--- src/rtl/drone_pkg.sv ---
// Shared drone-controller types and constants used by the tachometer front end.
package drone_pkg;

    localparam int unsigned NMOT    = 4;
    localparam logic [15:0] RPM_MAX = 16'h157C;

    typedef enum logic [1:0] {
        MOT_L,
        MOT_RT,
        MOT_F,
        MOT_RV
    } mot_e;

    typedef shortint rpm_t;

endpackage

--- src/rtl/tach_chan.sv ---
// One tachometer channel: synchronize, debounce, count rising edges, and
// convert the count to a saturated rpm value plus stall flag at window close.
module tach_chan
    import drone_pkg::*;
#(
    parameter int unsigned RPM_PER_CNT = 25,
    parameter int unsigned DEB         = 2,
    parameter int unsigned STALL_WIN   = 3
) (
    input  logic clk,
    input  logic reset,
    input  logic en,
    input  logic term,
    input  logic tach,
    output rpm_t rpm,
    output logic stall
);

    localparam int unsigned DW = (DEB > 1) ? $clog2(DEB) : 1;
    localparam int unsigned ZW = $clog2(STALL_WIN + 1);

    logic          sync1_q, sync2_q;
    logic          filt_q, filt_d, filt_prev_q;
    logic [DW-1:0] dcnt_q, dcnt_d;
    logic          rise;
    logic [15:0]   cnt_q, cnt_d, cnt_inc;
    logic [ZW-1:0] zw_q, zw_d, zw_next;
    logic [31:0]   prod;
    logic [15:0]   scaled;
    rpm_t          rpm_q;
    logic          stall_q;

    // Filter: accept a new level only after DEB consecutive differing samples.
    always_comb begin
        filt_d = filt_q;
        dcnt_d = '0;
        if (sync2_q != filt_q) begin
            if (dcnt_q == DW'(DEB - 1)) begin
                filt_d = sync2_q;
            end else begin
                dcnt_d = dcnt_q + DW'(1);
            end
        end
    end

    always_comb begin
        rise    = filt_q & ~filt_prev_q;
        cnt_inc = cnt_q;
        if (rise && (cnt_q != 16'hFFFF)) begin
            cnt_inc = cnt_q + 16'd1;
        end
        // An edge landing in the terminal cycle still belongs to the closing window.
        cnt_d  = (!en || term) ? 16'd0 : cnt_inc;
        prod   = 32'(cnt_inc) * RPM_PER_CNT;
        scaled = (prod > 32'(RPM_MAX)) ? RPM_MAX : prod[15:0];

        zw_next = '0;
        if (cnt_inc == 16'd0) begin
            zw_next = (zw_q == ZW'(STALL_WIN)) ? zw_q : zw_q + ZW'(1);
        end
        zw_d = zw_q;
        if (!en) begin
            zw_d = '0;
        end else if (term) begin
            zw_d = zw_next;
        end
    end

    always_ff @(posedge clk or posedge reset) begin
        if (reset) begin
            sync1_q     <= 1'b0;
            sync2_q     <= 1'b0;
            filt_q      <= 1'b0;
            filt_prev_q <= 1'b0;
            dcnt_q      <= '0;
            cnt_q       <= '0;
            zw_q        <= '0;
            rpm_q       <= '0;
            stall_q     <= 1'b0;
        end else begin
            sync1_q     <= tach;
            sync2_q     <= sync1_q;
            filt_q      <= filt_d;
            filt_prev_q <= filt_q;
            dcnt_q      <= dcnt_d;
            cnt_q       <= cnt_d;
            zw_q        <= zw_d;
            if (term) begin
                rpm_q   <= rpm_t'(scaled);
                stall_q <= (zw_next == ZW'(STALL_WIN));
            end
        end
    end

    assign rpm   = rpm_q;
    assign stall = stall_q;

endmodule

--- src/rtl/rpm_tach.sv ---
// Tachometer front end: shared measurement window, enable gating and the
// publish strobe around NMOT independent tach channels.
module rpm_tach
    import drone_pkg::*;
#(
    parameter int unsigned WINDOW_CYC  = 8000,
    parameter int unsigned RPM_PER_CNT = 25,
    parameter int unsigned DEB         = 2,
    parameter int unsigned STALL_WIN   = 3
) (
    input  logic            clk,
    input  logic            reset,
    input  logic            en,
    input  logic [NMOT-1:0] tach,
    output rpm_t            rpm_sense [NMOT],
    output logic            rpm_valid,
    output logic [NMOT-1:0] stall
);

    localparam int unsigned WW = (WINDOW_CYC > 1) ? $clog2(WINDOW_CYC) : 1;

    logic [WW-1:0] wcnt_q, wcnt_d;
    logic          term;
    logic          valid_q;

    always_comb begin
        term   = en && (wcnt_q == WW'(WINDOW_CYC - 1));
        wcnt_d = wcnt_q + WW'(1);
        if (!en || term) begin
            wcnt_d = '0;
        end
    end

    always_ff @(posedge clk or posedge reset) begin
        if (reset) begin
            wcnt_q  <= '0;
            valid_q <= 1'b0;
        end else begin
            wcnt_q  <= wcnt_d;
            valid_q <= term;
        end
    end

    assign rpm_valid = valid_q;

    for (genvar i = 0; i < NMOT; i++) begin : g_chan
        tach_chan #(
            .RPM_PER_CNT(RPM_PER_CNT),
            .DEB        (DEB),
            .STALL_WIN  (STALL_WIN)
        ) u_chan (
            .clk  (clk),
            .reset(reset),
            .en   (en),
            .term (term),
            .tach (tach[i]),
            .rpm  (rpm_sense[i]),
            .stall(stall[i])
        );
    end

endmodule

--- config.mk ---
export PLATFORM = ihp-sg13g2
export DESIGN_NAME = rpm_tach
export DESIGN_NICKNAME = d
export VERILOG_FILES = /design/src/rtl/drone_pkg.sv /design/src/rtl/tach_chan.sv /design/src/rtl/rpm_tach.sv
export SDC_FILE = /design/constraint.sdc
export NUM_CORES = 1
export LEC_CHECK = 0
export BUFFER_PORTS_ARGS = -buffer_cell sg13g2_buf_2
export CAP_MARGIN = 20
export CORE_ASPECT_RATIO = 1.1
export CORE_UTILIZATION = 45
export DETAILED_ROUTE_END_ITERATION = 8
export SYNTH_ARGS = -nofsm -noshare
export SYNTH_HDL_FRONTEND = slang
export SYNTH_SLANG_ARGS = --single-unit
--- constraint.sdc ---
create_clock -name clk -period 9.35 [get_ports clk]
set_clock_uncertainty 0.2 [all_clocks]
set_input_delay 1.87 -clock clk [delete_from_list [all_inputs] [get_ports clk]]
set_output_delay 1.87 -clock clk [all_outputs]
set_load 0.005 [all_outputs]
# Yosys cells after proc, flatten, opt, wreduce, memory -nomap -nowiden

Index checks and enable logic that the tools add are counted.

$add $sub $neg: 13
Multiply operators: 4
Div/mod/pow operators: 0
Magnitude comparators: 4
Equal/unequal tests: 18
Shift-type cells: 0
Multiplexer cells: 37
Bitwise gates (word level): 8
Reductions and logical operators: 15

Operators with widths:

| cell                                                   | number |
|---|---|
| 2-to-1 mux 16 bit                                      | 12 |
| > comparator 21 x 13 -> 1 bit (second input constant)  | 4 |
| multiplier 16 x 5 -> 21 bit (second input constant)    | 4 |
| adder 16 x 1 -> 16 bit (second input constant)         | 4 |
| logical NOT 16 bit                                     | 4 |
| inequality test 16 bit (second input constant)         | 4 |
| 2-to-1 mux 2 bit                                       | 16 |
| == test 2 bit (second input constant)                  | 8 |
| adder 13 x 1 -> 13 bit (second input constant)         | 1 |
| == test 13 bit (second input constant)                 | 1 |
| 2-to-1 mux 13 bit                                      | 1 |
| adder 2 x 1 -> 2 bit (second input constant)           | 4 |
| 2-to-1 mux 1 bit                                       | 8 |
| AND reduction 2 bit                                    | 4 |
| logical AND 1 bit                                      | 5 |
| adder 1 bit (second input constant)                    | 4 |
| bitwise AND 1 bit                                      | 4 |
| inequality test 1 bit                                  | 4 |
| NOT 1 bit                                              | 4 |
| inequality test 2 x 1 -> 1 bit (second input constant) | 1 |
| logical NOT 1 bit                                      | 1 |
| logical OR 1 bit                                       | 1 |

Flip-flop bits (word level): 174
Latch bits: 0
RAM bits: 0
ROM bits: 0
Input bits: 7
Output and inout bits: 69
Logic and storage cells: 137
Memories: 0

# Depth between registers and ports, before layout

Gate-level depths: netlist of the first run.

Word-level depth: 8
Gate-level depth with buffers: 25
Gate-level depth less buffers: 14

# By module

A second synthesis of the first run with hierarchy kept.

Cells, all modules: 2648
Area total of the unflattened synthesis: 33291.5 um2

By module, submodules not included:

| module    | instances | cells an instance | area an instance (um2) | sequential area each (um2) |
|---|---|---|---|---|
| tach_chan | 4         | 645               | 8015.3                 | 1812.6 |
| rpm_tach  | 1         | 68                | 1230.2                 | 685.8 |

# Worst setup path before layout of the first run

No wires, ideal clock.

Path kind: input-to-reg
From: input port en
To: register g_chan[3].u_chan.rpm_q, in the netlist g_chan[3].u_chan.rpm[7]
Library setup time: 0.117 ns
Arrival time: 3.270 ns
Data required time: 9.033 ns
Slack: 5.763 ns
Stages on the path: 12
Path buffers: 3
Cell sequence: buf_1 nand2b_1 nor4_1 nand2_1 buf_1 nor3_1 nand4_1 a21oi_1 nand3_1 nor4_1 buf_2 a21o_1

Cells in the longest elaborated chain, start to end: 1

Ends and longest elaborated chain:

| item                 | line            | RTL |
|---|---|---|
| from (decl)          | rpm_tach.sv:13  | `input logic en,` |
| logical AND 1 bit    | rpm_tach.sv:27  | `term = en && (wcnt_q == WW'(WINDOW_CYC - 1));` |
| to (signal assigned) | tach_chan.sv:89 | `rpm_q <= rpm_t'(scaled);` |
| to (decl)            | tach_chan.sv:30 | `rpm_t rpm_q;` |

No other way between the ends.
A chain may end at the register's enable or synchronous reset.

# Worst setup path after layout of the first run

From: register g_chan[1].u_chan.cnt_q[10]
To: register g_chan[1].u_chan.rpm_q, in the netlist g_chan[1].u_chan.rpm[3]

Cells in the longest elaborated chain, start to end: 6
Elaborated cells on any way between the ends: 7
Those cells by class: add/sub: 1; mul: 1; order compare: 1; eq/ne: 1; mux: 2; reduce/logical: 1

Ends and longest elaborated chain:

| item                                                                           | line            | RTL |
|---|---|---|
| from (decl)                                                                    | tach_chan.sv:26 | `logic [15:0] cnt_q, cnt_d, cnt_inc;` |
| from (signal assigned)                                                         | tach_chan.sv:86 | `cnt_q <= cnt_d;` |
| parallel branches: the longest is 2 deep, another holds adder 16 x 1 -> 16 bit | --              |  |
| 2-to-1 mux 16 bit (*)                                                          | tach_chan.sv:49 | `if (rise && (cnt_q != 16'hFFFF)) begin` |
| multiplier 16 x 5 -> 21 bit (*)                                                | tach_chan.sv:54 | `prod = 32'(cnt_inc) * RPM_PER_CNT;` |
| > comparator 21 x 13 -> 1 bit                                                  | tach_chan.sv:55 | `scaled = (prod > 32'(RPM_MAX)) ? RPM_MAX : prod[15:0];` |
| 2-to-1 mux 16 bit (*)                                                          | tach_chan.sv:55 |  |
| to (signal assigned)                                                           | tach_chan.sv:89 |  |
| to (decl)                                                                      | tach_chan.sv:30 |  |

Every way passes the cells marked *.

==> results of run 1 <==
[how the worst max path moves through the flow]
stage,endpoint,depth (start not counted),from,slack [ns]
6_report,g_chan[1].u_chan.rpm[3],17,g_chan[1].u_chan.cnt_q[10],4.98
5_1_grt,g_chan[1].u_chan.rpm[5],15,g_chan[1].u_chan.filt_q,4.51
4_1_cts,g_chan[1].u_chan.rpm[3],15,g_chan[1].u_chan.filt_q,4.95
3_5_place_dp,g_chan[1].u_chan.rpm[2],15,g_chan[1].u_chan.filt_q,4.96
3_3_place_gp,g_chan[1].u_chan.rpm[3],15,g_chan[1].u_chan.filt_q,5.12
2_1_floorplan,g_chan[0].u_chan.cnt_q[0],1,reset,4.32
[power groups by stage]
| stage | clock network, mW | logic, mW | registers, mW |
|---|---|---|---|
| floorplan | 0 | 0.214 | 1.01 |
| detailed placement | 0 | 0.243 | 1.02 |
| CTS | 0.750 | 0.246 | 1.01 |
| global route | 0.781 | 0.274 | 1.01 |
| finish | 0.741 | 0.246 | 1.01 |
| global placement | 0 | 0.240 | 1.02 |
[layout by cell type, fill, tap and decap left out, types with 38 or more instances in the layout]
cell and count:
a21o_1 46, buf_1 120, nand3_1 77, a21oi_1 144
xnor2_1 158, dfrbpq_1 162, nand4_1 44, nand2_1 157
buf_2 63, inv_1 79, a221oi_1 46, and2_1 38
nor3_1 58, nor2_1 236, o21ai_1 152, nor2b_1 46
[per-stage QoR]
step / power [mW] / instances / instance area [µm²] / hold slack, ns
3_5_place_dp: 1.260 / 1892 / 24650 / -0.01578
2_1_floorplan: 1.222 / 1970 / 25340 / -0.01642
6_report: 1.996 / 1947 / 26230 / 0.05461
5_1_grt: 2.067 / 1947 / 26230 / 0.06974
3_3_place_gp: 1.255 / 1892 / 24650 / -0.01631
4_1_cts: 2.005 / 1947 / 26230 / 0.05917
[flip-flops by register name, indices dropped and copies added, names as in the netlist]
| name | flops |
|---|---|
| g_chan.u_chan.filt_prev_q | 4 |
| g_chan.u_chan.sync2_q | 4 |
| g_chan.u_chan.cnt_q | 64 |
| g_chan.u_chan.filt_q | 4 |
| wcnt_q | 13 |
| g_chan.u_chan.zw_q | 8 |
| g_chan.u_chan.stall | 4 |
| g_chan.u_chan.sync1_q | 4 |
| rpm_valid | 1 |
| g_chan.u_chan.rpm | 52 |
| g_chan.u_chan.dcnt_q | 4 |
[area by class of cell]
class	instances	area share, %
multi-input combinational	1458	56.28
inverter	77	1.598
timing repair buffer	187	5.749
clock inverter	2	0.04151
tie	12	0.3321
sequential	162	30.26
clock buffer	49	5.735
[cell families (layout without fill, tap and decap cells)]
family,after synthesis,after routing
multiplexers,20,20
other,1,12
XOR/XNOR,193,193
flip-flops,162,162
AO/OA/AOI/OAI,423,423
buffers and inverters,338,315
AND/OR/NAND/NOR,822,822
[repair_timing]
item | 4_1_cts | 5_1_grt
gates resized for setup | 0 | 0
setup endpoints to repair | 0 | 0
endpoints found under the hold margin | 4 | 0
hold buffers | 4 | 0
[cell usage after synthesis (all sizes together), types with 61 or more instances]
library cell	n
nand3	77
nor3	61
nor2	237
a21oi	144
buf	261
xnor2	158
nand2	157
o21ai	152
dfrbpq	162
inv	77
[layer usage]
metal   vias up  track usage (%)
Metal1     6678                -
Metal2     6072            23.20
Metal3      368            13.08
Metal4        2           0.3972
Metal5        -                0
==> impl_metrics.tcl, run 1 <==
set metrics [dict create \
    outcome "finished, violations left" \
    violations "max-fanout violations" \
    synth_xor_area_share_pct 11.09 \
    min_path_cells 1 \
    cts_buffers 49 \
    ys_warn_count 1 \
    path_delay_family "compound AO/OA/AOI/OAI gates" \
    layout_min_cycle_time_ns 4.371 \
    hold_viol_final 0 \
    arrival_ns 4.41 \
    drive_above_1_share_pct 6.266 \
    diodes 0 \
    grt_pass1_wl_um 80990 \
    fmax_mhz 228.8 \
    rows 65 \
    worst_pin_slew_ns 0.8637 \
    pre_cts_ws_ns 4.963 \
    drc 0 \
    hpwl_um 39960 \
    grt_pass1_vias 12800 \
    wl_metal3_um 20890 \
    htree_num_levels 5 \
    dieArea_um2 73970 \
    synth_top_cell_area_share_pct 31.42 \
    taps 0 \
    dieWidth_um 260.9 \
    io_buffers 63 \
    drt_wl_total_um 50670 \
    end_kind "register" \
    synthSimpleGateAreaFrac_pct 28.82 \
    syn_area_per_cell_um2 12.90 \
    syn2layout_area_growth_pct 3.821 \
    p_comb_share_pct 12.3 \
    power_leakage_nw 1928 \
    setup_viol 0 \
    nFillCells 3433 \
    drt_first_pass_iters 5 \
    cts_tree "done" \
    gp_congestion 0.4947 \
    grt_usage_pct 8.891 \
    min_to "g_chan[0].u_chan.dcnt_q" \
    cp_num_buf_inv 3 \
    vias 13120 \
    synth.yosys.seq_area_share_pct 31.42 \
    ctsRootBufferMaster "buf_8" \
    switching_share_pct 20.35 \
    crit_path_max_incr_delay_ns 0.46 \
    multiInputGateArea_um2 14760 \
    top_layer "Metal5" \
    intPower_mw 1.588 \
    insertion_delay_ns 0.37 \
    rr_worst_depth 17 \
    utilization_pct 47.32 \
    setup_ws_ns 4.979 \
    reg2reg_to "g_chan[1].u_chan.rpm[3]" \
    cp_slowest_cell "a221oi_1" \
    overflow 0 \
    wire_per_inst_um 26.02 \
    core_um2 55430 \
    p_per_area_nw_per_um2 76.11 \
    postCtsSetupRepairBufs 0 \
    rsz0062_at_grt "no" \
    switchingPower_mw 0.4062 \
    clkPwrFrac_pct 37.1 \
    reg2reg_from "g_chan[1].u_chan.cnt_q[10]" \
    ios 76 \
    crit_type "reg2reg" \
    drt-initial-drc-count 884 \
    synth_seq_cells 162 \
    finalCritPeriodShare_pct 46.75 \
    p_seq_share_pct 50.5 \
    cp_cell_sequence "nand4_1 -> or4_1 -> buf_1 -> buf_1 -> a21oi_1 -> or3_1 -> xor2_1 -> a22oi_1 -> a221oi_1 -> a21oi_1 -> a221oi_1 -> or4_1 -> nor3_2 -> or4_1 -> a221oi_1 -> buf_1 -> a21oi_1" \
    antenna_found_initial 0 \
    routedLengthmetal2_um 27460 \
    slew_headroom_pct 65.55 \
    drv_cap 0 \
    start_util_pct 45.57 \
    drv_fanout 1 \
    synth_top_area_cell "dfrbpq_1" \
    die_h_um 283.5 \
    via_per_inst 6.739 \
    drt.antenna.violating_nets 0 \
    synth_area_um2 25260 \
    ys.flop_type "dfrbpq_1" \
    wl_metal4_um 2267 \
    muxShareOfSynthArea_pct 1.437 \
    slew_violations 0 \
    fin_tns_setup_ns 0 \
    hold_start "g_chan[0].u_chan.dcnt_q" \
    path_clk_slew_ns 0.03 \
    synth_area_leaders "dfrbpq_1 31%, xnor2_1 9.1%, nor2_1 6.8%" \
    cts.sinks 162 \
    netlist_instances 1959 \
    regArea_um2 7936 \
    worstSetupStartpointType "register" \
    nets 1954 \
    critPathMaxFanout 8 \
    hold_class "reg2reg" \
    vdd_drop_max_v 0.002759 \
    ys_types 33 \
    synth_comb_area_leader "simple AND/OR/NAND/NOR gates" \
    r2r_setup_slack_ns 4.98 \
    cp.required_ns 9.39 \
    grt_max_degree 17 \
    clockBufferDepth 3 \
    synth_compound_area_share_pct 17.09 \
]
No activity file was read; power rests on OpenSTA's default activity.
==> run 2, diff against run 1 <==
==> constraint.sdc (replaced) <==
create_clock -name clk -period 3.9 [get_ports clk]
set_clock_uncertainty 0.2 [all_clocks]
set_input_delay 0.78 -clock clk [delete_from_list [all_inputs] [get_ports clk]]
set_output_delay 0.78 -clock clk [all_outputs]
set_load 0.005 [all_outputs]
==> run 2 against run 1 <==
Against the previous run:
- the run still ends with max-fanout violations unresolved
- sequential share of layout area down 0.39 points
- die area unchanged
- global-route usage up 0.27 points
- count of clock-buffer cells in the layout unchanged
- worst setup slack worse by 4.7 ns
- fmax up 20%
- sequential power up 140%
- highest routed layer unchanged
==> impl_metrics.tcl, run 2 (same netlist as run 1, synthesis figures left out) <==
set metrics [dict create \
    io_buffers 63 \
    layout_min_cycle_time_ns 3.629 \
    ctsRootBufferMaster "buf_8" \
    r2r_setup_slack_ns 0.27 \
    insertion_delay_ns 0.38 \
    crit_type "reg2reg" \
    ios 76 \
    finalCritPeriodShare_pct 93.05 \
    arrival_ns 3.67 \
    reg2reg_to "g_chan[1].u_chan.rpm[2]" \
    die_h_um 283.5 \
    cts.sinks 162 \
    drt-initial-drc-count 1112 \
    drive_above_1_share_pct 6.479 \
    slew_violations 0 \
    setup_viol 0 \
    drt_wl_total_um 51940 \
    grt_max_degree 17 \
    violations "max-fanout violations" \
    wl_metal4_um 2629 \
    reg2reg_from "g_chan[1].u_chan.cnt_q[10]" \
    critPathMaxFanout 8 \
    start_util_pct 45.57 \
    routedLengthmetal2_um 27150 \
    wire_per_inst_um 26.09 \
    slew_headroom_pct 83.13 \
    rsz0062_at_grt "no" \
    p_per_area_nw_per_um2 181.4 \
    drv_cap 0 \
    intPower_mw 3.812 \
    switching_share_pct 20.90 \
    drc 0 \
    wl_metal3_um 22110 \
    nets 1998 \
    overflow 0 \
    core_um2 55430 \
    path_clk_slew_ns 0.03 \
    p_seq_share_pct 50.1 \
    cts_buffers 49 \
    switchingPower_mw 1.008 \
    via_per_inst 6.744 \
    taps 0 \
    drt_first_pass_iters 5 \
    worstSetupStartpointType "register" \
    vias 13430 \
    antenna_found_initial 0 \
    end_kind "register" \
    hold_start "g_chan[0].u_chan.dcnt_q" \
    grt_usage_pct 9.156 \
    fmax_mhz 275.6 \
    dieWidth_um 260.9 \
    rr_worst_depth 16 \
    diodes 0 \
    gp_congestion 0.4990 \
    final_cell_mix "235 x nor2_1, 162 x dfrbpq_1, 161 x buf_1, 158 x xnor2_1, 157 x nand2_1" \
    top_register "g_chan.u_chan.cnt_q" \
    dieArea_um2 73970 \
    hold_class "reg2reg" \
    drt.antenna.violating_nets 0 \
    pre_cts_ws_ns 0.1972 \
    largest_reg_flops 64 \
    grt_pass1_wl_um 83050 \
    worst_pin_slew_ns 0.4229 \
    hold_viol_final 0 \
    htree_num_levels 5 \
    vdd_drop_max_v 0.005393 \
    fin_tns_setup_ns 0 \
    rows 65 \
    top_layer "Metal5" \
    cts_tree "done" \
    drv_fanout 1 \
    power_leakage_nw 1919 \
    clkPwrFrac_pct 37.2 \
    cp-startpoint "g_chan[1].u_chan.cnt_q[10]" \
    hpwl_um 40540 \
    grt_pass1_vias 13050 \
    setup_ws_ns 0.2710 \
    critPathCapture "g_chan[1].u_chan.rpm[2]" \
    cp.required_ns 3.94 \
    syn2layout_area_growth_pct 5.193 \
    final_common_cell "nor2_1" \
    p_comb_share_pct 12.7 \
    outcome "finished, violations left" \
    clockBufferDepth 3 \
]
## run 2: layer usage
| layer | up-vias | GRT usage, % |
|---|---|---|
| Metal5 | - | 0 |
| Metal4 | 4 | 0.3096 |
| Metal3 | 468 | 13.84 |
| Metal2 | 6186 | 23.52 |
| Metal1 | 6769 | - |
## run 2: area by class of cell
cell class | count | area (µm²)
fill | 3363 | 28860
clock buffer | 49 | 1504
sequential | 162 | 7936
tie | 12 | 87.09
multi-input combinational | 1458 | 14780
clock inverter | 2 | 10.89
inverter | 77 | 420.9
timing repair buffer | 231 | 1833
## run 2: how the worst min path moves through the flow
stage                                    to  cells past startpoint  slack [ns]
2_1_floorplan      g_chan[0].u_chan.sync2_q                      0       -0.02
3_3_place_gp       g_chan[1].u_chan.sync2_q                      0       -0.02
3_5_place_dp       g_chan[3].u_chan.sync2_q                      0       -0.02
4_1_cts        g_chan[2].u_chan.filt_prev_q                      0        0.06
5_1_grt        g_chan[2].u_chan.filt_prev_q                      0        0.06
6_report            g_chan[0].u_chan.dcnt_q                      1        0.06
## run 2: stage by stage
stage,power [mW],utilization (%),hold WS (ns),instance area (µm²),cells
floorplan,2.920,-,-0.01642,25340,1970
global placement,3.026,44.88,-0.01519,24880,1923
detailed placement,3.032,44.88,-0.01578,24880,1923
CTS,4.835,47.73,0.05668,26460,1978
global route,4.994,47.94,0.06154,26570,1991
finish,4.822,47.94,0.05648,26570,1991
## run 2: what timing repair did
item	4_1_cts	5_1_grt
setup endpoints to repair	0	24
setup buffers	0	13
endpoints found under the hold margin	4	0
hold buffers	4	0
resized for setup	0	3
## run 2: power by group through the flow
stage                     combinational, mW  sequential [mW]  clock (mW)
after global routing                  0.675             2.43        1.89
after detailed placement              0.595             2.44           0
final                                 0.611             2.42        1.79
after global placement                0.594             2.43           0
after floorplan                       0.514             2.41           0
after CTS                             0.604             2.42        1.81
## run 2: critical path: stages, from the launching register on
cell	delay (ns)
dfrbpq_1	0.28
nand4_1	0.27
or4_1	0.30
buf_1	0.16
nand3_1	0.09
nand2_1	0.23
a221oi_1	0.34
or3_1	0.23
a22oi_1	0.09
o21ai_1	0.17
a221oi_1	0.18
nor4_2	0.18
nor3_1	0.08
nor4_2	0.33
buf_1	0.21
nor2_1	0.06
a21oi_1	0.10
